This design was run with modified .lib files in place of the original ASAP7 PDK's. Gate delays, capacitances and power were changed (see the excerpt below), so these are not the results of the original ASAP7. The PDK's .lef, .gds and wire RC files are unchanged.

## src/rtl/seg7_scan_reader.sv

```systemverilog
// seg7_scan_reader: recovers hex digits and decimal points from a multiplexed,
// active-low 7-segment bus and hands out complete frames over VALID/READY.
module seg7_scan_reader #(
  parameter int NDIG   = 4,
  parameter int STABLE = 3
) (
  input  logic              CLK,
  input  logic              RST,
  input  logic [7:0]        nHEX,
  input  logic [NDIG-1:0]   nSEL,
  output logic [4*NDIG-1:0] DIGITS,
  output logic [NDIG-1:0]   DPS,
  output logic [NDIG-1:0]   ERR,
  output logic              VALID,
  input  logic              READY,
  output logic              SEL_ERR
);

  // state      | meaning
  // FRAME_IDLE | nothing presented, VALID low
  // FRAME_HELD | frame on DIGITS/DPS/ERR, VALID high until taken with READY
  typedef enum logic {
    FRAME_IDLE = 1'b0,
    FRAME_HELD = 1'b1
  } frame_state_t;

  localparam logic [3:0] STABLE_C = 4'(STABLE);

  frame_state_t      state_q, state_d;
  logic [7:0]        s_hex_q, s_hex_d;
  logic [7:0]        p_hex_q, p_hex_d;
  logic [NDIG-1:0]   s_sel_q, s_sel_d;
  logic [NDIG-1:0]   p_sel_q, p_sel_d;
  logic [3:0]        cnt_q, cnt_d;
  logic              sel_err_q, sel_err_d;
  logic [4*NDIG-1:0] shd_val_q, shd_val_d;
  logic [NDIG-1:0]   shd_dp_q, shd_dp_d;
  logic [NDIG-1:0]   shd_err_q, shd_err_d;
  logic [NDIG-1:0]   seen_q, seen_d;
  logic [4*NDIG-1:0] digits_q, digits_d;
  logic [NDIG-1:0]   dps_q, dps_d;
  logic [NDIG-1:0]   err_q, err_d;

  logic [3:0]        sel_lows;
  logic              sel_legal;
  logic              same;
  logic              commit;
  logic [NDIG-1:0]   commit_mask;
  logic [NDIG-1:0]   seen_m;
  logic [4:0]        dec;
  logic              frame_full;
  logic              take;

  // {err, value} for an active-high gfedcba pattern; unknown shapes give 0 with err set.
  function automatic logic [4:0] seg_decode(input logic [6:0] seg);
    logic [4:0] r;
    case (seg)
      7'h3F: r = 5'h00;
      7'h06: r = 5'h01;
      7'h5B: r = 5'h02;
      7'h4F: r = 5'h03;
      7'h66: r = 5'h04;
      7'h6D: r = 5'h05;
      7'h7D: r = 5'h06;
      7'h07: r = 5'h07;
      7'h7F: r = 5'h08;
      7'h6F: r = 5'h09;
      7'h77: r = 5'h0A;
      7'h7C: r = 5'h0B;
      7'h39: r = 5'h0C;
      7'h5E: r = 5'h0D;
      7'h79: r = 5'h0E;
      7'h71: r = 5'h0F;
      default: r = 5'h10;
    endcase
    return r;
  endfunction

  // Input sampling, select legality and run-length qualification of the sampled pattern.
  always_comb begin
    s_hex_d  = nHEX;
    s_sel_d  = nSEL;
    p_hex_d  = s_hex_q;
    p_sel_d  = s_sel_q;
    sel_lows = '0;
    for (int i = 0; i < NDIG; i++) begin
      if (!s_sel_q[i]) sel_lows = sel_lows + 4'd1;
    end
    sel_legal = (sel_lows == 4'd1);
    sel_err_d = (sel_lows > 4'd1);
    same      = (s_hex_q == p_hex_q) && (s_sel_q == p_sel_q);
    if (!sel_legal)              cnt_d = '0;
    else if (!same)              cnt_d = 4'd1;
    else if (cnt_q == STABLE_C)  cnt_d = cnt_q;
    else                         cnt_d = cnt_q + 4'd1;
    // A saturated run of the same pattern must not commit again.
    commit      = sel_legal && (cnt_d == STABLE_C) && !(same && (cnt_q == STABLE_C));
    commit_mask = commit ? ~s_sel_q : '0;
    dec         = seg_decode(~s_hex_q[6:0]);
  end

  // Shadow update, frame assembly and the VALID/READY presentation FSM.
  always_comb begin
    shd_val_d = shd_val_q;
    shd_dp_d  = shd_dp_q;
    shd_err_d = shd_err_q;
    for (int i = 0; i < NDIG; i++) begin
      if (commit_mask[i]) begin
        shd_val_d[4*i +: 4] = dec[3:0];
        shd_dp_d[i]         = ~s_hex_q[7];
        shd_err_d[i]        = dec[4];
      end
    end
    seen_m     = seen_q | commit_mask;
    frame_full = &seen_m;
    take       = (state_q == FRAME_IDLE) || READY;
    state_d    = state_q;
    digits_d   = digits_q;
    dps_d      = dps_q;
    err_d      = err_q;
    seen_d     = seen_m;
    if (frame_full && take) begin
      digits_d = shd_val_d;
      dps_d    = shd_dp_d;
      err_d    = shd_err_d;
      state_d  = FRAME_HELD;
      // A commit that lands while an older full frame was waiting starts the next frame.
      seen_d   = (&seen_q) ? commit_mask : '0;
    end else if ((state_q == FRAME_HELD) && READY) begin
      state_d = FRAME_IDLE;
    end
  end

  // Datapath registers; sample stage resets to a blanked bus so no select error follows reset.
  always_ff @(posedge CLK) begin
    if (RST) begin
      s_hex_q   <= '1;
      s_sel_q   <= '1;
      p_hex_q   <= '1;
      p_sel_q   <= '1;
      cnt_q     <= '0;
      sel_err_q <= 1'b0;
      shd_val_q <= '0;
      shd_dp_q  <= '0;
      shd_err_q <= '0;
      seen_q    <= '0;
      digits_q  <= '0;
      dps_q     <= '0;
      err_q     <= '0;
    end else begin
      s_hex_q   <= s_hex_d;
      s_sel_q   <= s_sel_d;
      p_hex_q   <= p_hex_d;
      p_sel_q   <= p_sel_d;
      cnt_q     <= cnt_d;
      sel_err_q <= sel_err_d;
      shd_val_q <= shd_val_d;
      shd_dp_q  <= shd_dp_d;
      shd_err_q <= shd_err_d;
      seen_q    <= seen_d;
      digits_q  <= digits_d;
      dps_q     <= dps_d;
      err_q     <= err_d;
    end
  end

  // Frame presentation state register.
  always_ff @(posedge CLK) begin
    if (RST) state_q <= FRAME_IDLE;
    else     state_q <= state_d;
  end

  assign DIGITS  = digits_q;
  assign DPS     = dps_q;
  assign ERR     = err_q;
  assign VALID   = (state_q == FRAME_HELD);
  assign SEL_ERR = sel_err_q;

endmodule
```

## config.mk

```make
export PLATFORM = asap7
export DESIGN_NAME = seg7_scan_reader
export DESIGN_NICKNAME = d
export VERILOG_FILES = /design/src/rtl/seg7_scan_reader.sv
export SDC_FILE = /design/constraint.sdc
export NUM_CORES = 1
export LEC_CHECK = 0
export ABC_CLOCK_PERIOD_IN_PS = 290
export CAP_MARGIN = 20
export CORE_UTILIZATION = 57
export CORNER = TC
export CTS_CLUSTER_DIAMETER = 25
export DETAILED_ROUTE_END_ITERATION = 7
export DONT_BUFFER_PORTS = 1
export PLACE_DENSITY = 0.82
export SLEW_MARGIN = 0
export SYNTH_ARGS = -nofsm -noshare
export SYNTH_HDL_FRONTEND = slang
export SYNTH_SLANG_ARGS = --single-unit
export TC_NLDM_LIB_FILES = /design/modified/asap7sc7p5t_AO_RVT_TT_nldm_211120.lib /design/modified/asap7sc7p5t_INVBUF_RVT_TT_nldm_220122.lib /design/modified/asap7sc7p5t_OA_RVT_TT_nldm_211120.lib /design/modified/asap7sc7p5t_SIMPLE_RVT_TT_nldm_211120.lib /design/modified/asap7sc7p5t_SEQ_RVT_TT_nldm_220123.lib
```

## constraint.sdc

```tcl
# times in ps, capacitances in fF
create_clock -name CLK -period 290 [get_ports CLK]
set_input_delay 58 -clock CLK [delete_from_list [all_inputs] [get_ports CLK]]
set_output_delay 58 -clock CLK [all_outputs]
set_load 10 [all_outputs]
```

## asap7_excerpts/config.mk

```make
# From asap7/config.mk (excerpt)
# The design's config.mk overrides what is set with ?=.
export DONT_USE_CELLS          = *x1p*_ASAP7* *xp*_ASAP7*
export DONT_USE_CELLS          += SDF* ICG*
export IO_PLACER_H             ?= M4
export IO_PLACER_V             ?= M5
export PLACE_DENSITY ?= 0.60
export MIN_ROUTING_LAYER       ?= M2
export MIN_CLK_ROUTING_LAYER   ?= M4
export MAX_ROUTING_LAYER       ?= M7
```

## asap7_excerpts/tech.lef

```lef
# From asap7/lef/asap7_tech_1x_201209.lef (excerpt)
LAYER M2
  TYPE ROUTING ;
  DIRECTION HORIZONTAL ;
  WIDTH 0.018 ;
  PITCH 0.045 0.036 ;
END M2
LAYER M3
  TYPE ROUTING ;
  DIRECTION VERTICAL ;
  PITCH 0.036 ;
  WIDTH 0.018 ;
END M3
LAYER M4
  TYPE ROUTING ;
  DIRECTION HORIZONTAL ;
  PITCH 0.048 ;
  WIDTH 0.024 ;
END M4
LAYER M5
  TYPE ROUTING ;
  DIRECTION VERTICAL ;
  PITCH 0.048 ;
  WIDTH 0.024 ;
END M5
LAYER M6
  TYPE ROUTING ;
  DIRECTION HORIZONTAL ;
  PITCH 0.064 ;
  WIDTH 0.032 ;
END M6
LAYER M7
  TYPE ROUTING ;
  DIRECTION VERTICAL ;
  PITCH 0.064 ;
  WIDTH 0.032 ;
  TYPE ROUTING ;
  DIRECTION VERTICAL ;
END M7
# From asap7/lef/asap7sc7p5t_28_R_1x_220121a.lef (excerpt)
SITE asap7sc7p5t
  CLASS CORE ;
  SIZE 0.054 BY 0.270 ;
END asap7sc7p5t
```

## asap7_excerpts/setRC.tcl

```tcl
# From asap7/setRC.tcl (excerpt)
# kohm/um and fF/um, for estimates until the routed wires are extracted.
set_layer_rc -layer M2 -resistance 4.62311E-02 -capacitance 1.84542E-01
set_layer_rc -layer M3 -resistance 3.63251E-02 -capacitance 1.53955E-01
set_layer_rc -layer M4 -resistance 2.03083E-02 -capacitance 1.89434E-01
set_layer_rc -layer M5 -resistance 1.93005E-02 -capacitance 1.71593E-01
set_layer_rc -layer M6 -resistance 1.18619E-02 -capacitance 1.76146E-01
set_layer_rc -layer M7 -resistance 1.25311E-02 -capacitance 1.47030E-01
set_wire_rc -signal -resistance 3.23151E-02 -capacitance 1.73323E-01
set_wire_rc -clock -resistance 5.13971E-02 -capacitance 1.44549E-01
```

## asap7_excerpts/modified/cells.lib

```liberty
/* modified .lib (not the original values) */
/* Excerpt of the modified library that the flow read. Cells: for some kinds of gate, the type with
   the most total area after synthesis. It also covers part of the worst setup path after layout.
   Delay tables are given for some arcs of that path, cut to the rows and columns near its slews and
   loads. Of an arc's conditions, only those that set its delay on the path are kept. The other
   tables are samples, cut to their first index points. All files have the units and conditions of
   the first. Other cells, attributes and tables are omitted. */
/* /design/modified/asap7sc7p5t_AO_RVT_TT_nldm_211120.lib (modified) */
library (asap7sc7p5t_AO_RVT_TT_nldm_211120) {
  delay_model : table_lookup;
  capacitive_load_unit (1,ff);
  leakage_power_unit : "1pW";
  time_unit : "1ps";
  voltage_unit : "1V";
  input_threshold_pct_fall : 50;
  input_threshold_pct_rise : 50;
  nom_voltage : 0.7;
  output_threshold_pct_fall : 50;
  output_threshold_pct_rise : 50;
  slew_lower_threshold_pct_fall : 10;
  slew_lower_threshold_pct_rise : 10;
  slew_upper_threshold_pct_fall : 90;
  slew_upper_threshold_pct_rise : 90;
  lu_table_template (delay_template_7x7_x1) {
    variable_1 : input_net_transition;
    variable_2 : total_output_net_capacitance;
  }
  cell (AOI21x1_ASAP7_75t_R) {
    area : 0.11664;
    leakage_power () {
      value : 132.037;
    }
    pin (Y) {
      direction : output;
      function : "(!A1 * !B) + (!A2 * !B)";
      max_capacitance : 23.04;
      timing () {
        related_pin : "A1";
        timing_sense : negative_unate;
        timing_type : combinational;
        cell_rise (delay_template_7x7_x1) {
          index_1 ("5, 10, 20");
          index_2 ("0.36, 0.72");
          values ( \
            "7.07263, 8.3953", \
            "8.1522, 9.46232", \
            "9.76298, 11.3401" \
          );
        }
      }
    }
    pin (A1) {
      direction : input;
      capacitance : 1.06802;
    }
    pin (A2) {
      direction : input;
      capacitance : 0.924757;
    }
    pin (B) {
      direction : input;
      capacitance : 1.089;
    }
  }
}
/* /design/modified/asap7sc7p5t_INVBUF_RVT_TT_nldm_220122.lib (modified) */
library (asap7sc7p5t_INVBUF_RVT_TT_nldm_211120) {
  lu_table_template (delay_template_7x7_x1) {
    variable_1 : input_net_transition;
    variable_2 : total_output_net_capacitance;
  }
  power_lut_template (power_template_7x7_x1) {
    variable_1 : input_transition_time;
    variable_2 : total_output_net_capacitance;
  }
  cell (BUFx2_ASAP7_75t_R) {
    area : 0.0729;
    leakage_power () {
      value : 175.99;
    }
    pin (Y) {
      direction : output;
      function : "A";
      max_capacitance : 92.16;
      internal_power () {
        related_pin : "A";
        rise_power (power_template_7x7_x1) {
          index_1 ("5, 10");
          index_2 ("1.44, 2.88, 5.76");
          values ( \
            "0.172055, 0.180283, 0.187713", \
            "0.168447, 0.175991, 0.184405" \
          );
        }
      }
    }
    pin (A) {
      direction : input;
      capacitance : 0.544965;
    }
  }
  cell (BUFx6f_ASAP7_75t_R) {
    area : 0.1458;
    pin (Y) {
      direction : output;
      function : "A";
      max_capacitance : 184.32;
      timing () {
        related_pin : "A";
        timing_sense : positive_unate;
        timing_type : combinational;
        cell_fall (delay_template_7x7_x1) {
          index_1 ("5, 10, 20");
          index_2 ("5.76, 11.52, 23.04");
          values ( \
            "11.5868, 13.993, 18.2882", \
            "12.7592, 15.1703, 19.4721", \
            "15.0265, 17.4379, 21.7294" \
          );
        }
      }
    }
    pin (A) {
      direction : input;
      capacitance : 1.22693;
    }
  }
  cell (INVx1_ASAP7_75t_R) {
    area : 0.04374;
    leakage_power () {
      value : 47.0661;
    }
    pin (Y) {
      direction : output;
      function : "!A";
      max_capacitance : 46.08;
      timing () {
        related_pin : "A";
        timing_sense : negative_unate;
        timing_type : combinational;
        cell_rise (delay_template_7x7_x1) {
          index_1 ("5, 10");
          index_2 ("0.72, 1.44");
          values ( \
            "6.69994, 9.54601", \
            "8.43838, 11.2674" \
          );
        }
      }
    }
    pin (A) {
      direction : input;
      capacitance : 0.489743;
    }
  }
}
/* /design/modified/asap7sc7p5t_OA_RVT_TT_nldm_211120.lib (modified) */
library (asap7sc7p5t_OA_RVT_TT_nldm_211120) {
  lu_table_template (delay_template_7x7_x1) {
    variable_1 : input_net_transition;
    variable_2 : total_output_net_capacitance;
  }
  cell (OA211x2_ASAP7_75t_R) {
    area : 0.11664;
    leakage_power () {
      value : 183.797;
    }
    pin (Y) {
      direction : output;
      function : "(A1 * B * C) + (A2 * B * C)";
      max_capacitance : 92.16;
      timing () {
        related_pin : "A1";
        timing_sense : positive_unate;
        timing_type : combinational;
        cell_fall (delay_template_7x7_x1) {
          index_1 ("10, 20, 40");
          index_2 ("1.44, 2.88");
          values ( \
            "32.5747, 36.4672", \
            "34.8938, 38.807", \
            "39.8118, 43.6741" \
          );
        }
      }
    }
    pin (A1) {
      direction : input;
      capacitance : 0.346545;
    }
    pin (A2) {
      direction : input;
      capacitance : 0.367005;
    }
    pin (B) {
      direction : input;
      capacitance : 0.279607;
    }
    pin (C) {
      direction : input;
      capacitance : 0.287162;
    }
  }
  cell (OA21x2_ASAP7_75t_R) {
    area : 0.10206;
    pin (Y) {
      direction : output;
      function : "(A1 * B) + (A2 * B)";
      max_capacitance : 92.16;
      timing () {
        related_pin : "A2";
        timing_sense : positive_unate;
        timing_type : combinational;
        cell_fall (delay_template_7x7_x1) {
          index_1 ("10, 20, 40");
          index_2 ("1.44, 2.88");
          values ( \
            "24.8617, 28.2915", \
            "27.9808, 31.4093", \
            "33.9392, 37.3875" \
          );
        }
      }
    }
    pin (A1) {
      direction : input;
      capacitance : 0.393826;
    }
    pin (A2) {
      direction : input;
      capacitance : 0.415273;
    }
    pin (B) {
      direction : input;
      capacitance : 0.406584;
    }
  }
}
/* /design/modified/asap7sc7p5t_SIMPLE_RVT_TT_nldm_211120.lib (modified) */
library (asap7sc7p5t_SIMPLE_RVT_TT_nldm_211120) {
  lu_table_template (delay_template_7x7_x1) {
    variable_1 : input_net_transition;
    variable_2 : total_output_net_capacitance;
  }
  power_lut_template (power_template_7x7_x1) {
    variable_1 : input_transition_time;
    variable_2 : total_output_net_capacitance;
  }
  cell (AND3x1_ASAP7_75t_R) {
    area : 0.08748;
    leakage_power () {
      value : 99.7524;
    }
    pin (Y) {
      direction : output;
      function : "(A * B * C)";
      max_capacitance : 46.08;
      timing () {
        related_pin : "A";
        timing_sense : positive_unate;
        timing_type : combinational;
        cell_rise (delay_template_7x7_x1) {
          index_1 ("5, 10, 20");
          index_2 ("0.72, 1.44");
          values ( \
            "24.9696, 29.2816", \
            "26.4469, 30.8127", \
            "29.7142, 33.9546" \
          );
        }
      }
    }
    pin (A) {
      direction : input;
      capacitance : 0.560267;
    }
    pin (B) {
      direction : input;
      capacitance : 0.525364;
    }
    pin (C) {
      direction : input;
      capacitance : 0.524675;
    }
  }
  cell (MAJx2_ASAP7_75t_R) {
    area : 0.13122;
    leakage_power () {
      value : 194.675;
    }
    pin (Y) {
      direction : output;
      function : "(A * B) + (A * C) + (B * C)";
      max_capacitance : 92.16;
      timing () {
        related_pin : "A";
        timing_sense : positive_unate;
        timing_type : combinational;
        cell_rise (delay_template_7x7_x1) {
          index_1 ("5, 10");
          index_2 ("1.44, 2.88, 5.76");
          values ( \
            "17.4452, 20.5408, 25.7969", \
            "18.6327, 21.7222, 26.978" \
          );
        }
      }
    }
    pin (A) {
      direction : input;
      capacitance : 0.442237;
    }
    pin (B) {
      direction : input;
      capacitance : 0.834505;
    }
    pin (C) {
      direction : input;
      capacitance : 0.709667;
    }
  }
  cell (NAND2x1_ASAP7_75t_R) {
    area : 0.08748;
    leakage_power () {
      value : 86.6737;
    }
    pin (Y) {
      direction : output;
      function : "(!A) + (!B)";
      max_capacitance : 46.08;
      timing () {
        related_pin : "A";
        timing_sense : negative_unate;
        timing_type : combinational;
        cell_rise (delay_template_7x7_x1) {
          index_1 ("5, 10");
          index_2 ("0.72, 1.44");
          values ( \
            "6.84889, 8.80526", \
            "7.98105, 10.0016" \
          );
        }
      }
      internal_power () {
        related_pin : "B";
        rise_power (power_template_7x7_x1) {
          index_1 ("5, 10");
          index_2 ("0.72, 1.44, 2.88");
          values ( \
            "0.298598, 0.310476, 0.320097", \
            "0.286851, 0.296157, 0.306922" \
          );
        }
      }
    }
    pin (A) {
      direction : input;
      capacitance : 0.792146;
    }
    pin (B) {
      direction : input;
      capacitance : 0.792265;
    }
  }
  cell (NOR3x1_ASAP7_75t_R) {
    area : 0.16038;
    leakage_power () {
      value : 79.6331;
    }
    pin (Y) {
      direction : output;
      function : "(!A * !B * !C)";
      max_capacitance : 46.08;
      timing () {
        related_pin : "A";
        timing_sense : negative_unate;
        timing_type : combinational;
        cell_rise (delay_template_7x7_x1) {
          index_1 ("5, 10, 20");
          index_2 ("0.72, 1.44");
          values ( \
            "6.13944, 8.14124", \
            "7.04177, 9.09907", \
            "8.64762, 11.0135" \
          );
        }
      }
    }
    pin (A) {
      direction : input;
      capacitance : 1.13162;
    }
    pin (B) {
      direction : input;
      capacitance : 1.09926;
    }
    pin (C) {
      direction : input;
      capacitance : 1.06227;
    }
  }
  cell (OR2x2_ASAP7_75t_R) {
    area : 0.08748;
    leakage_power () {
      value : 150.186;
    }
    pin (Y) {
      direction : output;
      function : "(A) + (B)";
      max_capacitance : 92.16;
    }
    pin (A) {
      direction : input;
      capacitance : 0.445911;
    }
    pin (B) {
      direction : input;
      capacitance : 0.458272;
    }
  }
  cell (OR4x1_ASAP7_75t_R) {
    area : 0.10206;
    pin (Y) {
      direction : output;
      function : "(A) + (B) + (C) + (D)";
      max_capacitance : 46.08;
      timing () {
        related_pin : "D";
        timing_sense : positive_unate;
        timing_type : combinational;
        cell_fall (delay_template_7x7_x1) {
          index_1 ("5, 10, 20");
          index_2 ("1.44, 2.88");
          values ( \
            "38.3001, 44.5031", \
            "39.2382, 45.4403", \
            "41.0104, 47.2118" \
          );
        }
      }
    }
    pin (A) {
      direction : input;
      capacitance : 0.524634;
    }
    pin (B) {
      direction : input;
      capacitance : 0.485632;
    }
    pin (C) {
      direction : input;
      capacitance : 0.482044;
    }
    pin (D) {
      direction : input;
      capacitance : 0.499164;
    }
  }
  cell (XOR2x2_ASAP7_75t_R) {
    area : 0.16038;
    leakage_power () {
      value : 256.046;
    }
    pin (Y) {
      direction : output;
      function : "(A * !B) + (!A * B)";
      max_capacitance : 92.16;
      timing () {
        related_pin : "B";
        timing_sense : negative_unate;
        timing_type : combinational;
        when : "A";
        cell_fall (delay_template_7x7_x1) {
          index_1 ("10, 20, 40");
          index_2 ("1.44, 2.88");
          values ( \
            "29.9689, 33.2025", \
            "32.2968, 35.5267", \
            "35.8917, 39.1218" \
          );
        }
      }
    }
    pin (A) {
      direction : input;
      capacitance : 0.626169;
    }
    pin (B) {
      direction : input;
      capacitance : 0.660981;
    }
  }
}
/* /design/modified/asap7sc7p5t_SEQ_RVT_TT_nldm_220123.lib (modified) */
library (asap7sc7p5t_SEQ_RVT_TT_nldm_220123) {
  lu_table_template (delay_template_7x7) {
    variable_1 : input_net_transition;
    variable_2 : total_output_net_capacitance;
  }
  power_lut_template (passive_power_template_7x1) {
    variable_1 : input_transition_time;
  }
  cell (DFFHQNx1_ASAP7_75t_R) {
    area : 0.2916;
    leakage_power () {
      value : 261.9;
    }
    pin (QN) {
      direction : output;
      function : "IQN";
      max_capacitance : 46.08;
      timing () {
        related_pin : "CLK";
        timing_sense : non_unate;
        timing_type : rising_edge;
        cell_rise (delay_template_7x7) {
          index_1 ("20, 40");
          index_2 ("1.44, 2.88");
          values ( \
            "45.967, 52.3961", \
            "50.3434, 56.7772" \
          );
        }
      }
    }
    pin (CLK) {
      direction : input;
      capacitance : 0.351305;
      internal_power () {
        when : "(!D * !QN)";
        fall_power (passive_power_template_7x1) {
          index_1 ("5, 10");
          values ( \
            "0.659913, 0.655966" \
          );
        }
      }
    }
    pin (D) {
      direction : input;
      capacitance : 0.413528;
    }
    ff (IQN,IQNN) {
      clocked_on : "CLK";
      next_state : "!D";
    }
  }
}
```

Results with the modified .lib:
After elaboration in Yosys (flattened, before gate mapping)
Cells that the tools add are included.
{"block": "op_classes", "add_sub_neg": 4, "n_lt_le_gt_ge": 1, "eq_ne": 21, "n_mux": 25, "bitwise": 5, "n_reduce_logical": 11}
{"op": "equality test 7 bit (second input constant)", "n": 12}
{"op": "case mux 5 bit (16 select lines)", "n": 1}
{"op": "2-to-1 mux 4 bit", "n": 13}
{"op": "adder 4 x 1 -> 4 bit (second input constant)", "n": 4}
{"op": "equality test 7 x 3 -> 1 bit (second input constant)", "n": 2}
{"op": "equality test 7 x 6 -> 1 bit (second input constant)", "n": 2}
{"op": "2-to-1 mux 1 bit", "n": 11}
{"op": "equality test 4 x 2 -> 1 bit (second input constant)", "n": 2}
{"op": "equality test 8 bit", "n": 1}
{"op": "AND reduction 4 bit", "n": 2}
{"op": "NOT 7 bit", "n": 1}
{"op": "logical AND 1 bit", "n": 6}
{"op": "equality test 4 x 1 -> 1 bit (second input constant)", "n": 1}
{"op": "equality test 4 bit", "n": 1}
{"op": "> comparator 4 x 1 -> 1 bit (second input constant)", "n": 1}
{"op": "NOT 4 bit", "n": 1}
{"op": "OR 4 bit", "n": 1}
{"op": "NOT 1 bit", "n": 2}
{"op": "nonzero test 2 bit", "n": 1}
{"op": "logical NOT 1 bit", "n": 1}
{"op": "logical OR 1 bit", "n": 1}
{"block": "word_totals", "ff_bits": 82, "in_bits": 15, "out_inout_bits": 26, "wordCells": 81}

Depth between registers and ports, before layout
{"block": "depth", "depth_word": 17, "mapped_depth": 11, "ltp_nobuf": 7}

Worst setup path before layout
Ideal clock, no wire load.
{"block": "synth_timing", "path_type": "flip-flop to flip-flop", "startpoint": "register s_hex_q[5] (netlist: p_hex_d[5])", "endpoint": "register dps_q[0] (netlist: DPS[0])", "setup_ps": 16.4, "arrival_time_ps": 306.2, "slack_ps": -32.6, "stages_incl_launch_ff": 10, "n_path_buf": 2, "path_cell_list": "DFFHQNx1 -> XOR2x2 -> OR4x1 -> OR3x2 -> OA31x2 -> OR5x1 -> BUFx3 -> BUFx3 -> OR3x1 -> AOI21x1"}
{"block": "synth_between", "elab_chain_len": 11, "word_cells_on_any_way": 14, "classes_between": "2 x eq/ne; 4 x mux; 1 x bitwise; 7 x reduce/logical"}
{"item": "from (decl)", "line_no": "30", "rtl": "logic [7:0] s_hex_q, s_hex_d;"}
{"item": "from (signal assigned)", "line_no": "151", "rtl": "s_hex_q <= s_hex_d;"}
{"item": "equality test 8 bit *", "line_no": "91", "rtl": "same = (s_hex_q == p_hex_q) && (s_sel_q == p_sel_q);"}
{"item": "logical AND 1 bit *", "line_no": "91"}
{"item": "2-to-1 mux 4 bit", "line_no": "93", "rtl": "else if (!same) cnt_d = 4'd1;"}
{"item": "2-to-1 mux 4 bit", "line_no": "92", "rtl": "if (!sel_legal) cnt_d = '0;"}
{"item": "equality test 4 x 2 -> 1 bit", "line_no": "97", "rtl": "commit = sel_legal && (cnt_d == STABLE_C) && !(same && (cnt_q == STABLE_C));"}
{"item": "logical AND 1 bit", "line_no": "97"}
{"item": "logical AND 1 bit *", "line_no": "97"}
{"item": "2-to-1 mux 4 bit *", "line_no": "98", "rtl": "commit_mask = commit ? ~s_sel_q : '0;"}
{"item": "OR 4 bit", "line_no": "114", "rtl": "seen_m = seen_q | commit_mask;"}
{"item": "AND reduction 4 bit", "line_no": "115", "rtl": "frame_full = &seen_m;"}
{"item": "logical AND 1 bit", "line_no": "122", "rtl": "if (frame_full && take) begin"}
{"item": "to (signal assigned)", "line_no": "162", "rtl": "dps_q <= dps_d;"}
{"item": "to (decl)", "line_no": "41", "rtl": "logic [NDIG-1:0] dps_q, dps_d;"}
Mark *: on every way between the ends. The rest lies on a longest branch, timed or not.
A chain may end at the register's enable or synchronous reset.

Final worst setup path
{"block": "layout_timing", "startpoint": "register s_hex_q[6] (netlist: p_hex_d[6])", "endpoint": "register seen_q[2]"}
{"block": "layout_between", "elab_chain_len": 12, "word_cells_on_any_way": 15, "classes_between": "2 x eq/ne; 5 x mux; 1 x bitwise; 7 x reduce/logical"}
{"item": "equality test 8 bit *", "line_no": "91"}
{"item": "logical AND 1 bit *", "line_no": "91"}
{"item": "2-to-1 mux 4 bit", "line_no": "93"}
{"item": "2-to-1 mux 4 bit", "line_no": "92"}
{"item": "equality test 4 x 2 -> 1 bit", "line_no": "97"}
{"item": "logical AND 1 bit", "line_no": "97"}
{"item": "logical AND 1 bit *", "line_no": "97"}
{"item": "2-to-1 mux 4 bit *", "line_no": "98"}
{"item": "OR 4 bit", "line_no": "114"}
{"item": "AND reduction 4 bit", "line_no": "115"}
{"item": "logical AND 1 bit", "line_no": "122"}
{"item": "2-to-1 mux 4 bit *", "line_no": "122"}
{"item": "to (signal assigned)", "line_no": "160", "rtl": "seen_q <= seen_d;"}
{"item": "to (decl)", "line_no": "39", "rtl": "logic [NDIG-1:0] seen_q, seen_d;"}
Marks and branches as above.

Use of the excerpt's cells after synthesis
{"lib_cell": "DFFHQNx1", "n": 82, "total_area_um2": 23.911}
{"lib_cell": "BUFx2", "n": 65, "total_area_um2": 4.738}
{"lib_cell": "NAND2x1", "n": 44, "total_area_um2": 3.849}
{"lib_cell": "OA211x2", "n": 32, "total_area_um2": 3.732}
{"lib_cell": "OA21x2", "n": 30, "total_area_um2": 3.062}
{"lib_cell": "INVx1", "n": 42, "total_area_um2": 1.837}
{"lib_cell": "XOR2x2", "n": 11, "total_area_um2": 1.764}
{"lib_cell": "OR2x2", "n": 16, "total_area_um2": 1.400}
{"lib_cell": "AND3x1", "n": 14, "total_area_um2": 1.225}
{"lib_cell": "OR4x1", "n": 8, "total_area_um2": 0.816}
{"lib_cell": "NOR3x1", "n": 3, "total_area_um2": 0.481}
{"lib_cell": "AOI21x1", "n": 4, "total_area_um2": 0.467}
{"lib_cell": "BUFx6f", "n": 3, "total_area_um2": 0.437}
{"lib_cell": "MAJx2", "n": 1, "total_area_um2": 0.131}
{"lib_cell": "other types (17)", "n": 77, "total_area_um2": 8.369}
{"lib_cell": "all cells", "n": 432, "total_area_um2": 56.220}

Worst setup path after layout, arc by arc
Extracted parasitics: loads include the wires, and delays are computed at the effective capacitance, not at the whole load.
{"block": "layout_launch", "path_type": "flip-flop to flip-flop", "launch_clock_arrival_ps": 39.0}
{"lib_cell": "DFFHQNx1", "pins": "CLK to QN", "edge_in_out": "rise to rise", "input_wire_delay_ps": 0.0, "input_transition_ps": 20.3, "fanout": 2, "load_cap_fF": 1.60, "cell_delay_ps": 46.7, "t_out_ps": 85.6}
{"lib_cell": "XOR2x2", "pins": "B to Y", "edge_in_out": "rise to fall", "input_wire_delay_ps": 0.2, "input_transition_ps": 21.3, "fanout": 1, "load_cap_fF": 0.62, "cell_delay_ps": 30.7, "t_out_ps": 116.5}
{"lib_cell": "OR4x1", "pins": "D to Y", "edge_in_out": "fall to fall", "input_wire_delay_ps": 0.0, "input_transition_ps": 9.8, "fanout": 2, "load_cap_fF": 1.54, "cell_delay_ps": 39.5, "t_out_ps": 156.1}
{"lib_cell": "OR3x2", "pins": "B to Y", "edge_in_out": "fall to fall", "input_wire_delay_ps": 0.2, "input_transition_ps": 18.9, "fanout": 4, "load_cap_fF": 2.99, "cell_delay_ps": 39.4, "t_out_ps": 195.7}
{"lib_cell": "OA31x2", "pins": "A1 to Y", "edge_in_out": "fall to fall", "input_wire_delay_ps": 0.2, "input_transition_ps": 18.9, "fanout": 2, "load_cap_fF": 1.15, "cell_delay_ps": 26.3, "t_out_ps": 222.2}
{"lib_cell": "OR5x1", "pins": "C to Y", "edge_in_out": "fall to fall", "input_wire_delay_ps": 0.1, "input_transition_ps": 12.1, "fanout": 1, "load_cap_fF": 1.24, "cell_delay_ps": 44.9, "t_out_ps": 267.2}
{"lib_cell": "BUFx6f", "pins": "A to Y", "edge_in_out": "fall to fall", "input_wire_delay_ps": 0.0, "input_transition_ps": 18.8, "fanout": 16, "load_cap_fF": 12.10, "cell_delay_ps": 16.3, "t_out_ps": 283.6}
{"lib_cell": "OA211x2", "pins": "A1 to Y", "edge_in_out": "fall to fall", "input_wire_delay_ps": 1.8, "input_transition_ps": 14.1, "fanout": 1, "load_cap_fF": 0.54, "cell_delay_ps": 31.1, "t_out_ps": 316.4}
{"lib_cell": "OA21x2", "pins": "A2 to Y", "edge_in_out": "fall to fall", "input_wire_delay_ps": 0.0, "input_transition_ps": 12.3, "fanout": 1, "load_cap_fF": 0.47, "cell_delay_ps": 23.3, "t_out_ps": 339.7}
{"block": "layout_path_end", "arrival_time_ps": 339.7, "t_required_ps": 325.9, "slack_ps": -13.9}

Results with the modified .lib:
==> run metrics <==
DRC=0; Slowest-stage cell, CP=DFFHQNx1; Worst-Margin Slew=112.6 ps; post-synth cell types=31; M3 wire len=395 µm; largest net degree at the start of global routing=39; Worst VDD drop=3.087 mV; final wirelength=828 µm; cell area after synthesis=56.22 µm²; pre-CTS setup slack=-13.75 ps; routed length per placed instance=1.729 µm; clock latency on the worst-skew pair=39 ps; H-tree depth=3; reg2reg setup slack=-14 ps; slowest stage delay, CP=47 ps; hold buffers post-CTS=0; main combinational cell family by area after synthesis=compound AO/OA/AOI/OAI gates; cell taking the most area after synthesis=DFFHQNx1; drt first pass iters=3; Hold Fails Final Rpt=0; leakage=63.78 nW; Worst Slack Setup Final=-13.88 ps; CTS clk-pin slew, worst paths=21 ps; Total GRT Usage=7.640%; status=finished, violations left; I/O Pins=41; Crit Path Category=register to register; Min Hold Slack=12.60 ps; total CTS buffers=9; vias in the first global route=3144; dominant cells by area after synthesis=DFFHQNx1, BUFx2, NAND2x1; Final Wtd Congestion=0.5488; RSZ-0062 raised after global routing=true; compound-gate portion of the synthesized area=20.02%; number of port buffers=0; Die Wd=11.93 µm; Mapped Cells=432; fmax=3.291 GHz; clk root buf=BUFx2; Top delay family on crit path=simple AND/OR/NAND/NOR gates; Diodes inserted=0; first-pass GRT wire length=1.384 mm; Worst Reg-to-Reg Cells=8; most common cell after layout, fill and taps aside=DFFHQNx1; Simple-Gate Fraction of Synth Area=19.24%; Final min period=303.9 ps; post-synthesis xor/xnor area fraction=4.046%; initial core utilization=58.53%; commonest non-fill, non-tap cells in the layout=DFFHQNx1, NAND2x1, INVx1; placed cell count=457; Data arrival, critical path=340 ps; area share of fa/ha/maj cells after synthesis=0.2334%; most used flip-flop cell after synthesis=DFFHQNx1; routed wl M4=70 µm; reg2reg start=p_hex_d[6]; worst-path cell chain=XOR2x2 > OR4x1 > OR3x2 > OA31x2 > OR5x1 > BUFx6f > OA211x2 > OA21x2; post-DP HPWL=605.1 µm; CP max FO=16; Core Region=96.05 µm²; CTS Buffer Depth=2; share of synthesized registers carrying an async set or reset=0%; final setup fails=26; DR iter-0 viols=103; die area=142.3 µm²; Cell Rows=36; M2 WL=328 µm; Hold Path Class=input port to register; power density cells=10170 nW/µm²; Via Count=3271; syn_nets=447; Max-Cap Viols=0; YS warnings=1; fin nets=418; grt total ovfl=0; max-slew violation count=0; share of post-route cells with drive strength above 1=39.31%; CP Launch Type=register; Post-DRT Antenna Nets=0; CP startpoint=p_hex_d[6]; sequential share of the synthesized area=42.53%; clk sinks=82; Via density=6.829; share of the synthesized area in the top cell type=42.53%; reg-to-reg endpoint=seen_q[2]; CTS tree=done; clk_skew=3.169 ps; Bufs and invs on worst path=1; Critical Path Sink Type=register; final core occ=59.61%; crit path to=seen_q[2]; Max-slew headroom=64.82%; Die H=11.93 µm; WP depth=8; violated checks=negative setup slack; Syn Area/Cell=0.1301 µm²; Finished Layout Cells=479; Synth-to-Final Area Change=1.842%; Final Cycle Share=104.8%; Crit path required time=326 ps; FF+latch count, synth=82
## worst min-delay path by stage
| stage | from | end | cells after the start |
|---|---|---|---|
| detailed placement | p_sel_d[3] | p_sel_q[3] | 2 |
| finish | RST | DPS[0] | 1 |
| global placement | p_hex_d[3] | p_hex_q[3] | 2 |
| global route | RST | DPS[0] | 1 |
| CTS | RST | DPS[0] | 1 |
| floorplan | p_hex_d[7] | p_hex_q[7] | 1 |
## worst register-to-register path, stage delays in order (launching register included)
cell      delay, ps
DFFHQNx1         47
XOR2x2           31
OR4x1            40
OR3x2            40
OA31x2           27
OR5x1            45
BUFx6f           16
OA211x2          33
OA21x2           23
## logic make-up (layout without fill, tap and decap cells)
kind of cell,count (synthesis),after routing
xor+xnor,14,14
buf+inv,119,94
simple gates,118,118
flops,82,82
compound gates,98,98
fa+ha+maj,1,1
## flip-flops by register name, indices dropped and copies added (netlist names), 8 cells and up
name	count
shd_val_q	16
p_hex_q	8
DIGITS	16
p_hex_d	8
## routing by layer
metal  track usage, %  share of wire, %
M2              16.77                40
M3              14.85                48
M4              2.761               8.5
M5              3.157               4.1
M6                  0                 0
M7                  0                 0
## area by class of cell
type	count	area (µm²)
Multi-Input combinational cell	231	24.49
Clock inverter	3	0.2624
Sequential cell	82	23.91
Tap cell	72	2.100
Fill cell	472	38.80
Clock buffer	12	1.006
Timing Repair Buffer	37	3.645
Inverter	42	1.837
## synthesized netlist by cell type, drive strengths merged, types with 3 or more instances
master and count:
AND2 12, AND3 14, AND4 4, AO21 3
AOI21 4, BUF 77, DFFHQN 82, INV 42
NAND2 44, NOR2 5, NOR3 3, OA21 30
OA211 32, OA31 3, OAI21 22, OR2 16
OR3 9, OR4 8, XOR2 13
## power by group
group | total, W | internal, W | switching, W
Combinational | 0.0000423 | 0.0000236 | 0.0000186
Sequential | 0.000391 | 0.000388 | 0.00000280
Clock | 0.000149 | 0.0000573 | 0.0000918
## metrics by stage
| step | total power [W] | setup TNS, ps | instance area, µm² |
|---|---|---|---|
| after floorplan | 0.0004401 | -700.5 | 56.54 |
| after global placement | 0.0004441 | -184.8 | 55.36 |
| after detailed placement | 0.0004448 | -284.1 | 55.36 |
| after CTS | 0.0005815 | -246.3 | 56.80 |
| after global routing | 0.0005952 | -470.6 | 57.26 |
| final | 0.0005825 | -292.2 | 57.26 |
## repair_timing
item / CTS / global route
gates cloned: 0 / 1
pin swaps: 3 / 5
resized for setup: 0 / 2
endpoints found under the hold margin: 0 / 0
endpoints found under the setup margin: 25 / 27
setup buffers: 2 / 5
(Power assumes the default switching activity.)
